## config.mk

```make
export PLATFORM = asap7
export DESIGN_NAME = clk_tick_scheduler
export DESIGN_NICKNAME = d
export VERILOG_FILES = /design/src/rtl/clk_tick_scheduler.sv
export SDC_FILE = /design/constraint.sdc
export NUM_CORES = 1
export LEC_CHECK = 0
export BUFFER_PORTS_ARGS = -buffer_cell BUFx2_ASAP7_75t_R
export CAP_MARGIN = 20
export CELL_PAD_IN_SITES_DETAIL_PLACEMENT = 1
export CELL_PAD_IN_SITES_GLOBAL_PLACEMENT = 1
export CORE_MARGIN = 1.5
export CORE_UTILIZATION = 45
export CORNER = TC
export CTS_CLUSTER_DIAMETER = 20
export DETAILED_ROUTE_END_ITERATION = 16
export MAX_ROUTING_LAYER = M5
export PLACE_DENSITY_LB_ADDON = 0.1
export SETUP_SLACK_MARGIN = 10.0
export SKIP_CTS_REPAIR_TIMING = 1
export SLEW_MARGIN = 25
export SYNTH_ARGS = -nofsm -noshare
export SYNTH_HDL_FRONTEND = slang
export SYNTH_SLANG_ARGS = --single-unit
```

## constraint.sdc

```tcl
# times in ps, capacitances in fF
create_clock -name clk -period 1550 [get_ports clk]
set_input_delay 155 -clock clk [delete_from_list [all_inputs] [get_ports clk]]
set_output_delay 155 -clock clk [all_outputs]
set_load 2 [all_outputs]
```

## src/rtl/clk_tick_scheduler.sv

```systemverilog
// Clock tick scheduler: one shared base-tick prescaler driving NCH programmable tick/clkout channels.
// Optional macro CLK_TICK_SCHED_IMMEDIATE_EN applies a pending configuration on the next clk cycle.
module clk_tick_scheduler #(
    parameter int unsigned FREQ_IN   = 100000000,
    parameter int unsigned FREQ_BASE = 1000,
    parameter int unsigned NCH       = 4,
    parameter int unsigned DIVW      = 16,
    parameter int unsigned CHW       = (NCH > 1) ? $clog2(NCH) : 1
) (
    input  logic            clk,
    input  logic            rst,
    input  logic            cfg_valid,
    output logic            cfg_ready,
    input  logic [CHW-1:0]  cfg_ch,
    input  logic [DIVW-1:0] cfg_div,
    input  logic            cfg_en,
    output logic [NCH-1:0]  tick,
    output logic [NCH-1:0]  clkout,
    output logic            busy
);
    localparam int unsigned   PRE      = FREQ_IN / FREQ_BASE;
    localparam int unsigned   PW       = (PRE > 1) ? $clog2(PRE) : 1;
    localparam logic [PW-1:0] PRE_LAST = PW'(PRE - 1);

    typedef enum logic [0:0] {
        S_IDLE = 1'b0,
        S_PEND = 1'b1
    } state_e;

    state_e          state_q, state_d;
    logic [PW-1:0]   presc_q, presc_d;
    logic            base_tick;
    logic [CHW-1:0]  pch_q, pch_d;
    logic [DIVW-1:0] pdiv_q, pdiv_d;
    logic            pen_q, pen_d;
    logic            apply;
    logic            pch_valid;

    logic [NCH-1:0]  en_q, en_d;
    logic [DIVW-1:0] div_q    [NCH];
    logic [DIVW-1:0] div_d    [NCH];
    logic [DIVW-1:0] div_last [NCH];
    logic [DIVW-1:0] cnt_q    [NCH];
    logic [DIVW-1:0] cnt_d    [NCH];
    logic [NCH-1:0]  tick_q, tick_d;
    logic [NCH-1:0]  clkout_q, clkout_d;

    // Free-running prescaler; configuration never touches it.
    always_comb begin
        base_tick = (presc_q == PRE_LAST);
        presc_d   = base_tick ? '0 : presc_q + PW'(1);
    end

    // Configuration FSM: capture in IDLE, apply from PEND.
    always_comb begin
        state_d = state_q;
        pch_d   = pch_q;
        pdiv_d  = pdiv_q;
        pen_d   = pen_q;
        apply   = 1'b0;
        case (state_q)
            S_IDLE: begin
                if (cfg_valid && cfg_ready) begin
                    state_d = S_PEND;
                    pch_d   = cfg_ch;
                    pdiv_d  = cfg_div;
                    pen_d   = cfg_en;
                end
            end
            S_PEND: begin
`ifdef CLK_TICK_SCHED_IMMEDIATE_EN
                apply = 1'b1;
`else
                apply = base_tick;
`endif
                if (apply) begin
                    state_d = S_IDLE;
                end
            end
            default: state_d = S_IDLE;
        endcase
    end

    // Out-of-range channel numbers are accepted but never match a channel.
    assign pch_valid = (32'(pch_q) < NCH);

    // A divide value of zero behaves exactly like one.
    always_comb begin
        for (int i = 0; i < int'(NCH); i++) begin
            div_last[i] = (div_q[i] == '0) ? '0 : div_q[i] - DIVW'(1);
        end
    end

    // Per-channel counters; the applied channel skips a coincident base tick.
    always_comb begin
        for (int i = 0; i < int'(NCH); i++) begin
            en_d[i]     = en_q[i];
            div_d[i]    = div_q[i];
            cnt_d[i]    = cnt_q[i];
            tick_d[i]   = 1'b0;
            clkout_d[i] = clkout_q[i];
            if (apply && pch_valid && (pch_q == CHW'(i))) begin
                en_d[i]     = pen_q;
                div_d[i]    = pdiv_q;
                cnt_d[i]    = '0;
                clkout_d[i] = 1'b0;
            end else if (!en_q[i]) begin
                cnt_d[i]    = '0;
                clkout_d[i] = 1'b0;
            end else if (base_tick) begin
                if (cnt_q[i] >= div_last[i]) begin
                    cnt_d[i]    = '0;
                    tick_d[i]   = 1'b1;
                    clkout_d[i] = ~clkout_q[i];
                end else begin
                    cnt_d[i] = cnt_q[i] + DIVW'(1);
                end
            end
        end
    end

    always_ff @(posedge clk or posedge rst) begin
        if (rst) begin
            state_q  <= S_IDLE;
            presc_q  <= '0;
            pch_q    <= '0;
            pdiv_q   <= '0;
            pen_q    <= 1'b0;
            en_q     <= '0;
            tick_q   <= '0;
            clkout_q <= '0;
            for (int i = 0; i < int'(NCH); i++) begin
                div_q[i] <= DIVW'(1);
                cnt_q[i] <= '0;
            end
        end else begin
            state_q  <= state_d;
            presc_q  <= presc_d;
            pch_q    <= pch_d;
            pdiv_q   <= pdiv_d;
            pen_q    <= pen_d;
            en_q     <= en_d;
            tick_q   <= tick_d;
            clkout_q <= clkout_d;
            for (int i = 0; i < int'(NCH); i++) begin
                div_q[i] <= div_d[i];
                cnt_q[i] <= cnt_d[i];
            end
        end
    end

    // cfg_ready drops combinationally with rst so nothing is accepted during reset.
    assign cfg_ready = (state_q == S_IDLE) && !rst;
    assign busy      = (state_q == S_PEND);
    assign tick      = tick_q;
    assign clkout    = clkout_q;

endmodule

```

==> results of run 1 <==
worst max-delay path, cell delays in order (launching register included):
cell         delay, ps
DFFASRHQNx1         76
AND5x1             126
AND5x1              81
NOR2x1              30
OA21x2              30
OR3x1               36
OA21x2              28
OR3x1               58
NAND2x1             49
AND2x2              30
stage by stage:
step / hold WS [ps] / setup slack [ps]
after floorplan: 55.18 / 591.5
after global placement: 57.04 / 995.8
after detailed placement: 57.41 / 987.3
after CTS: 57.62 / 978.9
after global routing: 59.63 / 958.6
final: 57.42 / 973.6
metal layers:
| layer | up-vias | GRT usage [%] |
|---|---|---|
| M1 | 5030 | - |
| M2 | 7694 | 21.19 |
| M3 | 453 | 19.23 |
| M4 | 49 | 2.204 |
| M5 | 0 | 1.935 |
| M6 | 0 | - |
| M7 | - | - |
power groups by stage:
stage / Sequential (W) / Clock [W] / Combinational (W)
final: 0.0000776 / 0.000110 / 0.00000713
after global routing: 0.0000774 / 0.000117 / 0.00000776
after CTS: 0.0000776 / 0.000112 / 0.00000704
after detailed placement: 0.0000797 / 0 / 0.00000704
after global placement: 0.0000797 / 0 / 0.00000703
after floorplan: 0.0000799 / 0 / 0.00000526
layout make-up:
cell class / count / area, um^2 / area share [%]
Timing Repair Buffer: 38 / 2.872 / 1.436
Clock buffer: 22 / 4.272 / 2.135
Sequential cell: 177 / 67.10 / 33.54
Inverter: 126 / 5.555 / 2.777
Tap cell: 150 / 4.374 / 2.186
Clock inverter: 8 / 0.6415 / 0.3207
Tie cell: 177 / 7.742 / 3.870
Multi-Input combinational cell: 985 / 107.5 / 53.74
flip-flops by register name, indices dropped and copies added (netlist names):
signal   count
pen_q        1
div_q       64
pdiv_q      16
cnt_q       64
presc_q     17
pch_q        2
clkout       4
en_q         4
busy         1
tick         4
cells by family after synthesis:
logic type	synth area share, %
and+or+nand+nor	26.36
AOI/OAI and AO/OA	24.97
buffers and inverters	6.655
DFF	35.86
xor gates and xnor gates	5.923
adders and majority gates	0.2104
other	0.02338
cells in the final DEF (no fill, tap or decap), drive strengths merged, types with 11 or more instances in the layout:
cell / count
DFFASRHQN: 177
TIEHI: 177
INV: 134
OA21: 121
NAND2: 118
AND2: 69
AND3: 60
BUF: 60
AND4: 57
OR3: 55
AO21: 55
XNOR2: 52
AOI21: 47
NOR2: 43
OR4: 40
OA211: 37
OAI21: 36
OR2: 32
AND5: 18
XOR2: 17
OR5: 15
NAND3: 14
OAI22: 14
AO32: 12
AOI211: 11
AO221: 11
final timing paths:
path,slack [ps],depth (start not counted),end
worst min-delay path,57,1,clkout[2]
worst max register to register,974,9,tick[2]
min in group asynchronous,95,2,pdiv_q[4]
worst min register to register,57,1,clkout[2]
worst max-delay path,974,9,tick[2]
max in group asynchronous,1231,3,div_q[0]
==> reports/metrics.cfg, run 1 <==
[outcome]
outcome=complete, no violations

[grt]
grt_usage_pct=11.94
gr-total-overflow=0
grt_pass1_vias=12320
grt_pass1_wl_um=6541
grt_max_degree=67

[route]
wl_um=4168
routedLengthm2_um=1718
drtIter0Drc=295
wire_per_inst_um=2.477
vias=13230
ant_nets=0
drc=0
dr.pass1.iters=4
dr_wl_m4_um=240
viasPerCell=7.859
top_layer_used=M5
m3WireLength_um=2143

[synthesis]
ys_types=44
ys_seq_elements=177
synthTopCellsByArea=DFFASRHQNx1 36%, OA21x2 6.6%, NAND2x1 5.5%
yosysTopAreaCell=DFFASRHQNx1
synth_flop_cell=DFFASRHQNx1
ys_top_cells_by_count=177 x DFFASRHQNx1, 126 x INVx1, 121 x OA21x2
yosysWarningCount=1
synth_top_cell_area_share_pct=35.86
synth_most_common_cell=DFFASRHQNx1
syn_inst=1383
synth-async-reset-ratio_pct=100.0
syn-cell-area_um2=187.1
yosysSeqAreaShare_pct=35.86
synth.avg_cell_area_um2=0.1353

[power_and_ir_drop]
intPower_w=0.0001369
p_leak_nw=179.1
peakVddDrop_v=0.0005427
pwr-share-comb_pct=3.7
p_seq_share_pct=39.8
p_sw_share_pct=29.69
p_sw_w=0.00005791
power_density_nw_per_um2=974.9
power_w=0.0001950
p_clk_share_pct=56.6

[timing]
rsz0062_at_grt=no
fmaxAchievable_ghz=1.735
post-route-period-util_pct=37.19
setup_violations=0
tightest_slew_ps=231.1
hold_viol_final=0
skew_ps=9.589
drv_slew=0
setup_tns_ps=0
min_period_ps=576.4
slew_headroom_pct=27.80

[critical_path]
critPathRequiredTime_ps=1622
end_kind=flop
crit_path_max_fanout=25
cp-startpoint=div_q[20]
start_kind=flop
arrival_ps=648
r2r-start=div_q[20]
path_class=flop to flop

[clocking]
clkSinkCount=177
path_clk_slew_ps=18
cts_tree=done
clk_path_buf_depth=2
htree_levels=4
clock-root-buffer=BUFx4
clock_latency_ps=93
cts_buffers=17

[floorplanning]
core_um2=412.3
start_util_pct=45.38
die-area_um2=547.1
die_h_um=23.39
ios=32
fp.dieW_um=23.39
rows=75

[placed_design]
dpl.hpwl_um=3032
portBuffers=31
placed_cell_area_um2=195.1
gp_congestion=0.6154
dpl.cell_count=1653

[job]
cap_violations=0

[finish]
fillerInstances=2707
post-route-cell-area_um2=200.1
area_growth_pct=6.928
post-route-util_pct=48.53
drive_gt1_share_pct=28.31
diodes=0
finalNonFillerCells=1683
nets=1544

[hold_path]
hold_class=flop to flop
hold_path_startpoint=clkout[2]

Note: power is estimated with default switching activity, not from simulation.
==> run 2: changes to the inputs <==
==> constraint.sdc (replaced) <==
# times in ps, capacitances in fF
create_clock -name clk -period 585 [get_ports clk]
set_input_delay 58.5 -clock clk [delete_from_list [all_inputs] [get_ports clk]]
set_output_delay 58.5 -clock clk [all_outputs]
set_load 2 [all_outputs]
==> reports/metrics.cfg, run 2 (synthesized netlist as in run 1, its figures left out) <==
[outcome]
outcome=complete, no violations  ; unchanged

[clocking]
clkSinkCount=177  ; unchanged
clock-root-buffer=BUFx4  ; unchanged
path_clk_slew_ps=18  ; about the same
clk_path_buf_depth=2  ; unchanged
cts_tree=done  ; unchanged
cts_buffers=17  ; unchanged
htree_levels=4  ; unchanged
clock_latency_ps=93  ; about the same

[route]
dr.pass1.iters=4  ; unchanged
drc=0  ; unchanged
ant_nets=0  ; unchanged
wl_um=4361  ; was 4168 um
wire_per_inst_um=2.512  ; was 2.477 um
drtIter0Drc=404  ; was 295
viasPerCell=7.866  ; was 7.859
vias=13660  ; was 13,230

[finish]
area_growth_pct=9.398  ; was 6.928%
layout_common_cells=177 x DFFASRHQNx1, 177 x TIEHIx1, 125 x INVx1, 121 x OA21x2, 118 x NAND2x1  ; unchanged
nets=1595  ; was 1,544
diodes=0  ; unchanged
top_regs=cnt_q x64, div_q x64, presc_q x17  ; unchanged
drive_gt1_share_pct=30.71  ; was 28.31%
post-route-cell-area_um2=204.7  ; was 200.1 um^2

[power_and_ir_drop]
peakVddDrop_v=0.001614  ; was 0.0005427 V
power_w=0.0005265  ; was 0.0001950 W
p_leak_nw=185.1  ; was 179.1 nW
power_density_nw_per_um2=2572  ; was 974.9 nW/um^2

[floorplanning]
ios=32  ; unchanged
core_um2=412.3  ; unchanged
die_h_um=23.39  ; unchanged
fp.dieW_um=23.39  ; unchanged
rows=75  ; unchanged
start_util_pct=45.38  ; unchanged
die-area_um2=547.1  ; unchanged

[critical_path]
start_kind=flop  ; unchanged
path_class=flop to flop  ; unchanged
arrival_ps=587  ; was 648 ps
critPathRequiredTime_ps=655  ; was 1622 ps
crit_path_max_fanout=8  ; was 25
end_kind=flop  ; unchanged

[timing]
setup_tns_ps=0  ; unchanged
hold_viol_final=0  ; unchanged
rsz0062_at_grt=no  ; unchanged
fmaxAchievable_ghz=1.937  ; was 1.735 GHz
min_period_ps=516.4  ; was 576.4 ps
setup_violations=0  ; unchanged
post-route-period-util_pct=88.27  ; was 37.19%
skew_ps=7.530  ; was 9.589 ps
fin_ws_ps=68.64  ; was 973.6 ps
drv_slew=0  ; unchanged
slew_headroom_pct=43.23  ; was 27.80%
tightest_slew_ps=181.7  ; was 231.1 ps

[grt]
gr-total-overflow=0  ; unchanged
grt_max_degree=136  ; was 67
grt_usage_pct=12.31  ; was 11.94%
grt_pass1_wl_um=6691  ; was 6541 um
grt_pass1_vias=12590  ; was 12,320

[job]
cap_violations=0  ; unchanged

[placed_design]
placed_cell_area_um2=196.6  ; was 195.1 um^2
gp_congestion=0.6258  ; was 0.6154
dpl.hpwl_um=3164  ; was 3032 um
portBuffers=31  ; unchanged
pre_cts_ws_ps=70.10  ; was 987.3 ps

[hold_path]
hold_class=primary input to asynchronous set/reset pin  ; was flop to flop

==> run 2: routing by layer <==
| layer | vias to the layer above | track usage [%] | routed length [um] |
|---|---|---|---|
| M4 | 63 | 2.128 | 241 |
| M6 | 0 | - | 0 |
| M3 | 471 | 19.92 | 2269 |
| M5 | 0 | 2.215 | 97 |
| M2 | 7988 | 21.65 | 1752 |
| M1 | 5133 | - | - |
| M7 | - | - | 0 |
==> run 2: layout make-up <==
type	instances	area, um^2
timing repair buffer	89	6.969
inverter	126	5.570
clock inverter	9	1.283
fill	2757	207.6
tap	150	4.374
clock buffer	23	4.141
multi-input combinational	985	107.5
sequential	177	67.10
tie	177	7.742
==> run 2: critical path, stage by stage, from the launching register on <==
cell and delay (ps):
DFFASRHQNx1 78, OR5x1 56, OR3x1 56, OA21x2 39, OR5x1 64, OR3x1 43
OR3x1 46, OR5x1 62, XNOR2x1 16, AND3x2 29
==> run 2: final timing paths <==
kind                                   to  slack [ps]  cells past startpoint        from
max in group asynchronous       div_q[48]         391                      5         rst
worst max register to register  cnt_q[30]          69                      9  presc_q[0]
min in group clk                pdiv_q[6]           9                      3  cfg_div[6]
worst min register to register  clkout[2]          57                      1   clkout[2]
worst max-delay path            cnt_q[30]          69                      9  presc_q[0]
worst min-delay path            cnt_q[23]           9                      4         rst
==> run 2: where the power goes <==
part / switching (W) / internal [W]
clock network: 0.000146 / 0.000152
logic: 0.0000176 / 0.00000543
registers: 0 / 0.000205
total: 0.000164 / 0.000362
==> run 2: metrics by stage <==
| step | instances | hold WS (ps) | utilization [%] |
|---|---|---|---|
| floorplan | 1559 | 55.18 | - |
| global placement | 1667 | 56.76 | 47.68 |
| detailed placement | 1667 | 58.16 | 47.68 |
| CTS | 1699 | -23.81 | 48.99 |
| global route | 1736 | 0.3501 | 49.65 |
| finish | 1736 | 8.814 | 49.65 |
==> run 3: changes to the inputs <==
--- a/config.mk
+++ b/config.mk
@@ -10,15 +10,15 @@
 export CELL_PAD_IN_SITES_DETAIL_PLACEMENT = 1
 export CELL_PAD_IN_SITES_GLOBAL_PLACEMENT = 1
 export CORE_MARGIN = 1.5
-export CORE_UTILIZATION = 45
+export CORE_UTILIZATION = 53
 export CORNER = TC
+export CTS_BUF_LIST = BUFx4_ASAP7_75t_R
 export CTS_CLUSTER_DIAMETER = 20
 export DETAILED_ROUTE_END_ITERATION = 16
 export MAX_ROUTING_LAYER = M5
 export PLACE_DENSITY_LB_ADDON = 0.1
 export SETUP_SLACK_MARGIN = 10.0
 export SKIP_CTS_REPAIR_TIMING = 1
-export SLEW_MARGIN = 25
 export SYNTH_ARGS = -nofsm -noshare
 export SYNTH_HDL_FRONTEND = slang
 export SYNTH_SLANG_ARGS = --single-unit
==> reports/metrics.cfg, run 3 (synthesized netlist as in run 1, its figures left out) <==
[placed_design]
dpl.cell_count=1651  ; was 1,667
portBuffers=31  ; unchanged
gp_congestion=0.6342  ; was 0.6258
dpl.hpwl_um=3040  ; was 3164 um

[finish]
drive_gt1_share_pct=29.78  ; was 30.71%
diodes=0  ; unchanged
layout_common_cells=177 x DFFASRHQNx1, 177 x TIEHIx1, 125 x INVx1, 121 x OA21x2, 118 x NAND2x1  ; unchanged
fillerInstances=2504  ; was 2,757
multi_input_area_um2=107.5  ; unchanged
finalNonFillerCells=1703  ; was 1,736
top_regs=cnt_q x64, div_q x64, presc_q x17  ; unchanged
area_growth_pct=7.715  ; was 9.398%
nets=1574  ; was 1,595
area.sequential_um2=67.10  ; unchanged

[timing]
rsz0062_at_grt=no  ; unchanged
tightest_slew_ps=209.6  ; was 181.7 ps
skew_ps=8.303  ; was 7.530 ps
drv_slew=0  ; unchanged
setup_tns_ps=0  ; unchanged
post-route-period-util_pct=91.04  ; was 88.27%
min_period_ps=532.6  ; was 516.4 ps
setup_violations=0  ; unchanged
slew_headroom_pct=34.51  ; was 43.23%
fmaxAchievable_ghz=1.878  ; was 1.937 GHz
hold_viol_final=0  ; unchanged

[grt]
grt_max_degree=115  ; was 136
gr-total-overflow=0  ; unchanged
grt_pass1_wl_um=6476  ; was 6691 um
grt_pass1_vias=12450  ; was 12,590
grt_usage_pct=13.47  ; was 12.31%

[critical_path]
arrival_ps=596  ; was 587 ps
r2r-end=cnt_q[30]  ; unchanged
slowest_delay_ps=83  ; was 78 ps
cp-startpoint=presc_q[0]  ; unchanged
endpoint=cnt_q[30]  ; unchanged
r2r-start=presc_q[0]  ; unchanged
end_kind=flop  ; unchanged
worstPathCellList=OR5x1 > OR3x1 > OA21x2 > OR5x1 > OR3x1 > OR3x1 > OR5x1 > XNOR2x1 > AND3x2  ; unchanged
ff2ff_setup_slack_ps=52  ; was 69 ps
start_kind=flop  ; unchanged
reg2regPathDepth=9  ; unchanged
path_class=flop to flop  ; unchanged
slowest_stage=DFFASRHQNx1  ; unchanged
crit_path_max_fanout=8  ; unchanged
critPathRequiredTime_ps=649  ; was 655 ps

[clocking]
clock_latency_ps=84  ; was 93 ps
path_clk_slew_ps=34  ; was 18 ps
clkSinkCount=177  ; unchanged
clock-root-buffer=BUFx4  ; unchanged
htree_levels=4  ; unchanged
cts_tree=done  ; unchanged
clk_path_buf_depth=2  ; unchanged
cts_buffers=17  ; unchanged

[floorplanning]
ios=32  ; unchanged
start_util_pct=53.59  ; was 45.38%
die_h_um=21.79  ; was 23.39 um
core_um2=349.1  ; was 412.3 um^2
rows=69  ; was 75
die-area_um2=474.7  ; was 547.1 um^2
fp.dieW_um=21.79  ; was 23.39 um

[route]
drtIter0Drc=330  ; was 404
viasPerCell=8.033  ; was 7.866
dr.pass1.iters=4  ; unchanged
drc=0  ; unchanged
ant_nets=0  ; unchanged
wl_um=4209  ; was 4361 um
wire_per_inst_um=2.472  ; was 2.512 um
vias=13680  ; was 13,660

[power_and_ir_drop]
p_leak_nw=180.3  ; was 185.1 nW
peakVddDrop_v=0.001562  ; was 0.001614 V
power_density_nw_per_um2=2227  ; was 2572 nW/um^2

[hold_path]
hold_path_startpoint=cfg_div[9]
hold_class=primary input to flop  ; was primary input to asynchronous set/reset pin
holdPathStages=3

[outcome]
outcome=complete, no violations  ; unchanged

[job]
cap_violations=0  ; unchanged

## run 3: layer usage
layer | vias to the layer above | track usage, % | routed length (um)
M1 | 5091 | - | -
M2 | 7977 | 24.50 | 1680
M3 | 573 | 22.22 | 2230
M4 | 39 | 1.704 | 250
M5 | 0 | 1.634 | 48
M6 | 0 | - | 0
M7 | - | - | 0
## run 3: area by class of cell
class                   count  share of cell area [%]
flip-flops and latches    177                   33.29
inverters                 126                   2.764
multi-input cells         985                   53.34
tie cells                 177                   3.842
repair buffers             68                   2.641
well taps                 138                   1.997
clock inverters            15                   1.259
clock buffers              17                  0.8609
## run 3: report_power, final
group	switching, W	internal, W
clock network	0.000153	0.0000710
registers	0	0.000203
logic	0.0000170	0.00000385
## run 3: through the flow
step | total power [W] | cell area [um^2] | utilization (%) | hold WS, ps | setup WS (ps)
after global placement | 0.0002292 | 195.8 | 56.09 | 56.73 | 69.72
after global routing | 0.0004625 | 201.5 | 57.73 | 4.058 | 41.49
final | 0.0004487 | 201.5 | 57.73 | 10.10 | 52.42
after CTS | 0.0004474 | 200.1 | 57.31 | -10.11 | 55.73
after floorplan | 0.0002250 | 194.8 | - | 55.18 | 33.72
after detailed placement | 0.0002292 | 195.8 | 56.09 | 57.65 | 61.28
## run 3: worst min path at each step
stage	to	slack, ps
after CTS	pdiv_q[8]	-10
final	pdiv_q[9]	10
after floorplan	presc_q[0]	55
after global routing	pdiv_q[9]	4
after detailed placement	presc_q[0]	58
after global placement	presc_q[0]	57
## run 3: critical path, delay by kind of cell, from the launching register on
kind                      cells  cell delay, ps
and+or+nand+nor               7             364
DFF                           1              83
AOI/OAI and AO/OA             1              46
xor gates and xnor gates      1              16
